<file path="src/rtl/riscv_pkg.sv">
// Shared definitions for the RISC-V decode stage: instruction field
// positions, major opcodes and the ID/EX control bundle.
package riscv_pkg;

    // Instruction field bit positions
    localparam int OPCODE_LSB = 0;
    localparam int OPCODE_MSB = 6;
    localparam int RD_LSB     = 7;
    localparam int RD_MSB     = 11;
    localparam int FUNCT3_LSB = 12;
    localparam int FUNCT3_MSB = 14;
    localparam int RS1_LSB    = 15;
    localparam int RS1_MSB    = 19;
    localparam int RS2_LSB    = 20;
    localparam int RS2_MSB    = 24;
    localparam int FUNCT7_LSB = 25;
    localparam int FUNCT7_MSB = 31;

    // Widest register index an instruction can carry
    localparam int REG_IDX_W = RD_MSB - RD_LSB + 1;

    // Major opcodes
    localparam logic [6:0] OP_RTYPE = 7'b0110011;
    localparam logic [6:0] OP_ITYPE = 7'b0010011;
    localparam logic [6:0] OP_LOAD  = 7'b0000011;

    // Decoded fields carried in the ID/EX register alongside the operands
    typedef struct packed {
        logic                 valid;
        logic [REG_IDX_W-1:0] rd;
        logic [6:0]           opcode;
        logic [2:0]           funct3;
        logic [6:0]           funct7;
    } idex_t;

endpackage

</file>
<file path="src/rtl/riscv_regfile.sv">
// Architectural register file: one write port, two combinational read
// ports with optional writeback forwarding and optional hard-wired zero.
module riscv_regfile
    import riscv_pkg::*;
#(
    parameter int XLEN     = 64,
    parameter int NREGS    = 32,
    parameter int BYPASS   = 1,
    parameter int ZERO_REG = 1
) (
    input  logic                     clk,
    input  logic                     reset,
    input  logic [$clog2(NREGS)-1:0] i_rs1,
    input  logic [$clog2(NREGS)-1:0] i_rs2,
    input  logic                     i_we,
    input  logic [$clog2(NREGS)-1:0] i_wb_rd,
    input  logic [XLEN-1:0]          i_wdata,
    output logic [XLEN-1:0]          o_rdata1,
    output logic [XLEN-1:0]          o_rdata2
);

    localparam int AW = $clog2(NREGS);

    logic [XLEN-1:0] r_regs [NREGS];
    logic            w_wr_en;

    // Writes to x0 are discarded when it is hard-wired to zero
    assign w_wr_en = i_we && !((ZERO_REG != 0) && (i_wb_rd == '0));

    // Resolve one read: zero register first, then forwarding, then storage
    function automatic logic [XLEN-1:0] f_read(
        input logic [AW-1:0]   idx,
        input logic [XLEN-1:0] stored
    );
        if ((ZERO_REG != 0) && (idx == '0))
            return '0;
        else if ((BYPASS != 0) && i_we && (i_wb_rd == idx))
            return i_wdata;
        else
            return stored;
    endfunction

    // Storage array with a single write port
    // NOTE: the array is reset because a reset must leave every register
    // reading zero; this keeps it in flops rather than a RAM macro.
    always_ff @(posedge clk or posedge reset) begin
        if (reset) begin
            for (int i = 0; i < NREGS; i++)
                r_regs[i] <= '0;
        end else if (w_wr_en) begin
            r_regs[i_wb_rd] <= i_wdata;
        end
    end

    // Both read ports, resolved combinationally in the decode cycle
    // NOTE: every output gets a default first so no path can infer a latch.
    always_comb begin
        o_rdata1 = '0;
        o_rdata2 = '0;
        o_rdata1 = f_read(i_rs1, r_regs[i_rs1]);
        o_rdata2 = f_read(i_rs2, r_regs[i_rs2]);
    end

endmodule

</file>
<file path="src/rtl/riscv_id_regfile.sv">
// Instruction-decode stage: splits the instruction into fields, reads two
// operands from the register file and registers everything into ID/EX.
module riscv_id_regfile
    import riscv_pkg::*;
#(
    parameter int XLEN     = 64,
    parameter int NREGS    = 32,
    parameter int BYPASS   = 1,
    parameter int ZERO_REG = 1
) (
    input  logic                     clk,
    input  logic                     reset,
    input  logic [31:0]              instruction,
    input  logic                     in_valid,
    input  logic                     stall,
    input  logic                     flush,
    input  logic                     RegWrite,
    input  logic [$clog2(NREGS)-1:0] wb_rd,
    input  logic [XLEN-1:0]          WriteData,
    output logic [XLEN-1:0]          ReadData1,
    output logic [XLEN-1:0]          ReadData2,
    output logic [$clog2(NREGS)-1:0] rd_out,
    output logic [6:0]               opcode_out,
    output logic [2:0]               funct3_out,
    output logic [6:0]               funct7_out,
    output logic                     out_valid
);

    localparam int AW = $clog2(NREGS);

    logic [REG_IDX_W-1:0] w_rs1_full;
    logic [REG_IDX_W-1:0] w_rs2_full;
    logic [AW-1:0]        w_rs1;
    logic [AW-1:0]        w_rs2;
    logic [XLEN-1:0]      w_rdata1;
    logic [XLEN-1:0]      w_rdata2;
    idex_t                w_dec;

    idex_t                r_idex;
    logic [XLEN-1:0]      r_rdata1;
    logic [XLEN-1:0]      r_rdata2;

    // Source indices, truncated to the register file's index width
    assign w_rs1_full = instruction[RS1_MSB:RS1_LSB];
    assign w_rs2_full = instruction[RS2_MSB:RS2_LSB];
    assign w_rs1      = w_rs1_full[AW-1:0];
    assign w_rs2      = w_rs2_full[AW-1:0];

    // Field decode of the incoming instruction
    always_comb begin
        w_dec        = '0;
        w_dec.valid  = in_valid;
        w_dec.rd     = instruction[RD_MSB:RD_LSB];
        w_dec.opcode = instruction[OPCODE_MSB:OPCODE_LSB];
        w_dec.funct3 = instruction[FUNCT3_MSB:FUNCT3_LSB];
        w_dec.funct7 = instruction[FUNCT7_MSB:FUNCT7_LSB];
    end

    riscv_regfile #(
        .XLEN     (XLEN),
        .NREGS    (NREGS),
        .BYPASS   (BYPASS),
        .ZERO_REG (ZERO_REG)
    ) u_regfile (
        .clk      (clk),
        .reset    (reset),
        .i_rs1    (w_rs1),
        .i_rs2    (w_rs2),
        .i_we     (RegWrite),
        .i_wb_rd  (wb_rd),
        .i_wdata  (WriteData),
        .o_rdata1 (w_rdata1),
        .o_rdata2 (w_rdata2)
    );

    // ID/EX register: flush drops valid but keeps data, stall holds all
    // NOTE: non-blocking assignments so every flop samples pre-edge values.
    always_ff @(posedge clk or posedge reset) begin
        if (reset) begin
            r_idex   <= '0;
            r_rdata1 <= '0;
            r_rdata2 <= '0;
        end else if (flush) begin
            r_idex.valid <= 1'b0;
        end else if (!stall) begin
            r_idex   <= w_dec;
            r_rdata1 <= w_rdata1;
            r_rdata2 <= w_rdata2;
        end
    end

    assign ReadData1  = r_rdata1;
    assign ReadData2  = r_rdata2;
    assign rd_out     = r_idex.rd[AW-1:0];
    assign opcode_out = r_idex.opcode;
    assign funct3_out = r_idex.funct3;
    assign funct7_out = r_idex.funct7;
    assign out_valid  = r_idex.valid;

endmodule

</file>
<file path="config.mk">
export PLATFORM = ihp-sg13g2
export DESIGN_NAME = riscv_id_regfile
export DESIGN_NICKNAME = d
export VERILOG_FILES = /design/src/rtl/riscv_pkg.sv /design/src/rtl/riscv_regfile.sv /design/src/rtl/riscv_id_regfile.sv
export SDC_FILE = /design/constraint.sdc
export NUM_CORES = 2
export LEC_CHECK = 0
export ABC_AREA = 1
export BUFFER_PORTS_ARGS = -buffer_cell sg13g2_buf_2
export CAP_MARGIN = 20
export CORE_UTILIZATION = 64
export CTS_BUF_LIST = sg13g2_buf_8
export CTS_CLUSTER_SIZE = 4
export DETAILED_ROUTE_END_ITERATION = 7
export PLACE_DENSITY = 0.84
export SLEW_MARGIN = 15
export SYNTH_ARGS = -nofsm -noshare
export SYNTH_HDL_FRONTEND = slang
export SYNTH_SLANG_ARGS = --single-unit
</file>
<file path="constraint.sdc">
create_clock -name clk -period 45 [get_ports clk]
set_clock_uncertainty 0.2 [all_clocks]
set_input_delay 4.5 -clock clk [delete_from_list [all_inputs] [get_ports clk]]
set_output_delay 4.5 -clock clk [all_outputs]
set_load 0.02 [all_outputs]
</file>
# After elaboration in Yosys (flattened, before gate mapping)
# Cells that the tools add are included.
[totals] regBits=2199 latchBits=0 ramBits=0 mem_bits_ro=0 input_bits=107 output_inout_bits=151 wordCells=75 memories=0
[classes] addsub=0 multipliers=0 n_div=0 order_cmp=4 eq_ne=3 shifts=0 n_mux=15 bitwise=5 reduce_logical=9
[op_table] op="$bwmux 2048" n=1
[op_table] op="$bmux 64 s5" n=2
[op_table] op="$mux 64" n=9
[op_table] op="$demux 64 s5" n=1
[op_table] op="$mux 23" n=1
[op_table] op="$ge 6x6->1 const B" n=3
[op_table] op="$not 5->6" n=3
[op_table] op="$logic_not 5->1" n=3
[op_table] op="$eq 5x5->1" n=2
[op_table] op="$lt 6x1->1 const B" n=1
[op_table] op="$logic_and 1x1->1" n=4
[op_table] op="$ne 2x1->1 const B" n=1
[op_table] op="$not 1->1" n=2
[op_table] op="$reduce_and 2->1" n=1
[op_table] op="$logic_not 1->1" n=1
[op_table] op="$mux 1" n=1

# Logic depth before layout (Yosys ltp)
[depth] ltp_word=6 mapped_depth=17

# Modules after synthesis
# From an unflattened synthesis, not the netlist that was laid out.
[unflattened] hier_cells=15461 hier_area_um2=232386.3
[by_module_without_submodules] module="riscv_regfile" n_inst=1 cells_per_inst=14653 area_each_um2=218780.1
[by_module_without_submodules] module="riscv_id_regfile" n_inst=1 cells_per_inst=808 area_each_um2=13606.2

# Least setup slack after synthesis
# OpenSTA, ideal clock, no wires.
[synth_timing] path_kind="input port to flip-flop" start="input instruction[20]" end="register r_rdata2[37] (netlist: ReadData2[37])" setup_time_ns=0.118 arrival_time_ns=5.466 setup_slack_ns=39.215 stages=16 n_path_buf=6 cell_sequence="buf_16 nand2_2 buf_8 inv_4 buf_16 buf_16 buf_16 buf_16 nand2_1 nand4_1 a21oi_2 nand2_2 nand2_2 nand2_2 nand2_1 nand2_2"
[synth_via] elab_chain_cells=6 elab_cells_between_ends=9 cone_classes="eq/ne: 1; mux: 5; bitwise: 1; reduce/logical: 2"
[synth_rtl] element="start: declaration" line_no="riscv_id_regfile.sv:13" rtl="input logic [31:0] instruction,"
[synth_rtl] element="$not 5->6 (implied by the code)" line_no="riscv_regfile.sv:61" rtl="o_rdata2 = f_read(i_rs2, r_regs[i_rs2]);"
[synth_rtl] element="$bmux 64 s5" line_no="riscv_regfile.sv:61"
[synth_rtl] element="$mux 64 (implied by the code) (2 in a row)" line_no="riscv_regfile.sv:61"
[synth_rtl] element="$mux 64" line_no="riscv_regfile.sv:37" rtl="else if ((BYPASS != 0) && i_we && (i_wb_rd == idx))"
[synth_rtl] element="$mux 64 *" line_no="riscv_regfile.sv:35" rtl="if ((ZERO_REG != 0) && (idx == '0))"
[synth_rtl] element="end signal: assignment" line_no="riscv_id_regfile.sv:88" rtl="r_rdata2 <= w_rdata2;"
[synth_rtl] element="end: declaration" line_no="riscv_id_regfile.sv:41" rtl="logic [XLEN-1:0] r_rdata2;"
# Mark *: on every way between the ends. The rest lies on a longest branch, timed or not. The select of a mux whose other input is x is not followed.
# A chain may end at the register's enable or synchronous reset.

# Final worst setup path
[layout_timing] start="input instruction[24]" end="register r_rdata2[48] (netlist: ReadData2[48])"
# Same word-level chain as after synthesis.

==> reports/summary.md <==
The flow ran to the end, but the final reports show violations. The checks that failed: max-fanout violations. The flow inserted 0 tap cells. The routed length on Metal2 was 260000 µm; the clock share of power was 0.331. For the number of vias in the routed layout, the log shows 127299. The fraction of the cycle the final worst path needs was 0.183; the post-route total power was 5.88 mW. At the later pin of the worst-skew pair, clock insertion delay measures 0.57 ns.

The setup path with the least slack is of type input pin to register. The floorplan row count came out at 157. The die height was 633 µm; the number of warning messages in the yosys log was 1.

The die covers 401000 µm². The tools report the portion of total power attributed to sequential cells as 0.551. The number of buffers added by the clock tree synthesis step was 679; the final weighted congestion in routability-driven placement was 0.585. The depth of the CTS H-tree is 7.

The proportion of layout cells with a drive suffix above 1 is 0.0851, and the setup total negative slack is 0 ns. The global router's overall resource usage was 0.204. For the reported max-cap violation count, the log shows 0.

The number of hold violations in the final report is 0, and the clock net sink count is 2135. The worst-margin pin slew was 1.40 ns; the Metal2 track demand over resource in global routing was 0.453. The total of cells resized after clock tree synthesis was 0; the DRC violation count after routing was 0. The first-pass GRT wire length came out at 945000 µm.

After detailed routing, the average wire length per cell comes to 38.2 µm. Once detail routing completed, the nets flagged for antenna violations numbered 0. The tools report the routing usage on Metal4 as 0.0424. The simple logic cell fraction of the synthesized area was 0.222; the area occupied by registers was 105000 µm². The final layout contains routed wiring with a total length of 661000 µm.

The maximum clock path buffer count was 4; the routing usage on Metal3 was 0.329. The filler cells instantiated in the layout total 16701. After floorplanning, the core was sized to cover 355000 µm². The cell count after synthesis came out at 15460. Share of the synthesized area in compound gates (AO/OA/AOI/OAI): 0.181. The worst slew margin relative to its limit came out at 0.444.

After synthesis, the largest family of logic cells by area is simple AND/OR/NAND/NOR gates. In this run the power density over the cells is 24.5 nW/µm². The tools report the detailed router's first-iteration violation count as 14768. From left edge to right edge, the die measures 633 µm.

The via density per instance is 7.36. After global routing, the most crowded layer is Metal2. The routed design uses 101000 µm of Metal4 wire. The tools report the mapped cell area as 229000 µm². TritonCTS built the clock tree.

The Metal3 layer wire length in the routed design came out at 291000 µm. Timing would allow up to 0.122 GHz. The count of final setup violators came out at 0.

The run gives 1.30 mW as the net switching power figure. The tightest min-delay check is of the register to register type. Share of power burned in combinational logic: 0.119. For the post-route non-filler standard cell count, the log shows 17293. The tools report the number of global-route vias before repair as 115454. The worst path needs 8.23 ns of the cycle, external delays included.

The biggest fanout along the worst timing path was 8. Prior to clock tree synthesis, the placed netlist has a worst setup slack of 36.52 ns. The logs give 0.456 for the sequential-to-total area share from yosys stat and 17 for the largest net degree at the start of global routing. IR analysis of the VDD net gives a maximum drop of 758 µV.

STA classifies the critical path startpoint as an input pin. The worst setup path is captured at a register. A synthesized cell averages 14.8 µm².

Number of max-slew violations in the final report: 0. The area growth from synthesis to final layout is 4.85%, and the post-placement cell count is 16496. Data on the critical path is required at its endpoint by 45.24 ns.

The arrival time at the worst endpoint is 8.47 ns, and the net count reported at finish is 17284. The multi-input combinational cell area was 92900 µm²; the number of flip-flops and latches in the synthesized netlist was 2135. The tree is rooted in a sg13g2_buf_8. Setup repair after global routing left no endpoint under its margin. Port buffering added 257 buffers. The number of different library cells used by synthesis comes to 36. Pin placement for this block handled 258 I/O pins. The tools report the final global-route overflow total as 0. Clock-pin slew was measured on the worst setup and hold paths at 0.02 ns. For the max-fanout violation count, the log shows 1.

The switching portion of total power works out to 0.221. Number of antenna violations at the first check in global routing: 15. The tools report the initial core utilization as 0.646. Synthesis produced a netlist with a net count of 15567. The internal portion of the total power is 4.57 mW.

Once detailed placement completed, the half-perimeter wirelength came to 498000 µm. Before antenna repair, the detailed router went through 5 iterations. Leakage dissipation: 8760 nW. The worst-case setup margin in the final layout is 36.77 ns, and the xor and xnor area share after synthesis is 0.000443. In this run, post-CTS hold repair placed 0 buffers.

The post-CTS setup buffer count was 0. The multiplexer share of the synthesized area is 0.00174.
final cells by class:
cell class,instances,share of cell area
Multi-Input combinational cell,10857,0.386
Antenna cell,11,0.000249
Clock inverter,1,0.0000227
Clock buffer,785,0.0771
Sequential cell,2135,0.435
Timing Repair Buffer,2528,0.0783
Inverter,976,0.0226
per-layer routing:
| layer | vias to the layer above | part of all wire |
|---|---|---|
| Metal5 | - | 0.014 |
| Metal1 | 56363 | - |
| Metal3 | 11488 | 0.44 |
| Metal4 | 723 | 0.15 |
| Metal2 | 58725 | 0.39 |
cell families (layout without fill, tap and decap cells):
| kind of cell | after synthesis | count (layout) |
|---|---|---|
| mux | 22 | 22 |
| flops | 2135 | 2135 |
| other cells | 0 | 11 |
| compound gates | 4435 | 4435 |
| xor+xnor | 7 | 7 |
| simple gates | 6393 | 6393 |
| buf+inv | 2468 | 4290 |
synth_stat cells, drive strengths merged:
| master | instances | area, µm² |
|---|---|---|
| nand4 | 37 | 403 |
| and2 | 2 | 18.1 |
| a221oi | 15 | 218 |
| nor2b | 204 | 1870 |
| o21ai | 2365 | 21500 |
| xor2 | 5 | 72.6 |
| and3 | 6 | 76.2 |
| nand3 | 953 | 8650 |
| a21o | 21 | 267 |
| buf | 1492 | 26300 |
| a22oi | 466 | 5060 |
| dfrbpq | 2135 | 105000 |
| mux2 | 22 | 399 |
| nand3b | 21 | 267 |
| nand2 | 3903 | 29400 |
| nor3 | 163 | 1570 |
| a21oi | 1568 | 14600 |
| nand2b | 227 | 2060 |
| inv | 976 | 5430 |
| nor2 | 873 | 6470 |
| xnor2 | 2 | 29.0 |
| nor4 | 4 | 65.3 |
power groups by stage:
| stage | Sequential (mW) | Clock [mW] | Combinational, mW |
|---|---|---|---|
| after floorplan | 3.58 | 0 | 0.514 |
| after global placement | 3.23 | 0 | 0.637 |
| after detailed placement | 3.24 | 0 | 0.664 |
| after CTS | 3.23 | 1.90 | 0.672 |
| after global routing | 3.26 | 2.00 | 0.757 |
| final | 3.24 | 1.94 | 0.697 |
cell usage in the layout, fill, tap and decap left out:
cell	instances
sg13g2_inv_1	950
sg13g2_nor4_2	2
sg13g2_nor4_1	2
sg13g2_a21o_1	21
sg13g2_o21ai_1	2365
sg13g2_buf_8	785
sg13g2_buf_2	257
sg13g2_nand2b_1	226
sg13g2_antennanp	11
sg13g2_nor2b_1	200
sg13g2_xor2_1	5
sg13g2_mux2_1	22
sg13g2_inv_8	4
sg13g2_nand2_2	283
sg13g2_nor3_2	12
sg13g2_and3_1	6
sg13g2_xnor2_1	2
sg13g2_nand4_1	37
sg13g2_nor3_1	151
sg13g2_a221oi_1	15
sg13g2_nand2_1	3620
sg13g2_a21oi_2	62
sg13g2_nor2_1	836
sg13g2_inv_4	7
sg13g2_nand3_1	953
sg13g2_nor2_2	37
sg13g2_dfrbpq_1	2135
sg13g2_nand3b_1	21
sg13g2_a22oi_1	466
sg13g2_nand2b_2	1
sg13g2_buf_1	2271
sg13g2_a21oi_1	1506
sg13g2_and2_1	2
sg13g2_nor2b_2	4
sg13g2_inv_2	16
worst max-delay path, cell delays in order:
cell and delay [ns]:
sg13g2_buf_2 0.26, sg13g2_buf_1 0.44, sg13g2_inv_2 0.35, sg13g2_nor2_1 0.90, sg13g2_inv_1 0.75, sg13g2_buf_1 0.40, sg13g2_buf_1 0.33, sg13g2_a21oi_1 0.23
sg13g2_nor2_2 0.07, sg13g2_nand2_2 0.05, sg13g2_nand2_2 0.05, sg13g2_nand2_1 0.06, sg13g2_nand2_1 0.05
path summary, 6_finish.rpt:
check                                             startpoint                                end  slack [ns]  cells after the start
max reg2reg                u_regfile.r_regs[829]$_DFFE_PP0P_          ReadData1[61]$_DFFE_PP0P_       43.41                     12
min                        u_regfile.r_regs[207]$_DFFE_PP0P_  u_regfile.r_regs[207]$_DFFE_PP0P_        0.09                      2
max in group asynchronous                              reset  u_regfile.r_regs[347]$_DFFE_PP0P_       37.68                     13
min in group asynchronous                              reset   u_regfile.r_regs[47]$_DFFE_PP0P_        4.07                      2
min reg2reg                u_regfile.r_regs[207]$_DFFE_PP0P_  u_regfile.r_regs[207]$_DFFE_PP0P_        0.09                      2
max                                          instruction[24]          ReadData2[48]$_DFFE_PP0P_       36.77                     13
state kept, by name (all words and copies together) (netlist names):
signal,flops
opcode_out,7
ReadData2,64
funct3_out,3
ReadData1,64
funct7_out,7
u_regfile.r_regs,1984
out_valid,1
rd_out,5
per-stage QoR:
step	cell area [µm²]	hold WS [ns]	utilization
detailed placement	222000	0.0806	0.625
global route	240000	0.0977	0.677
finish	240000	0.0875	0.677
CTS	240000	0.0883	0.677
global placement	222000	0.0769	0.625
floorplan	229000	0.0666	-
(Power assumes the default switching activity.)
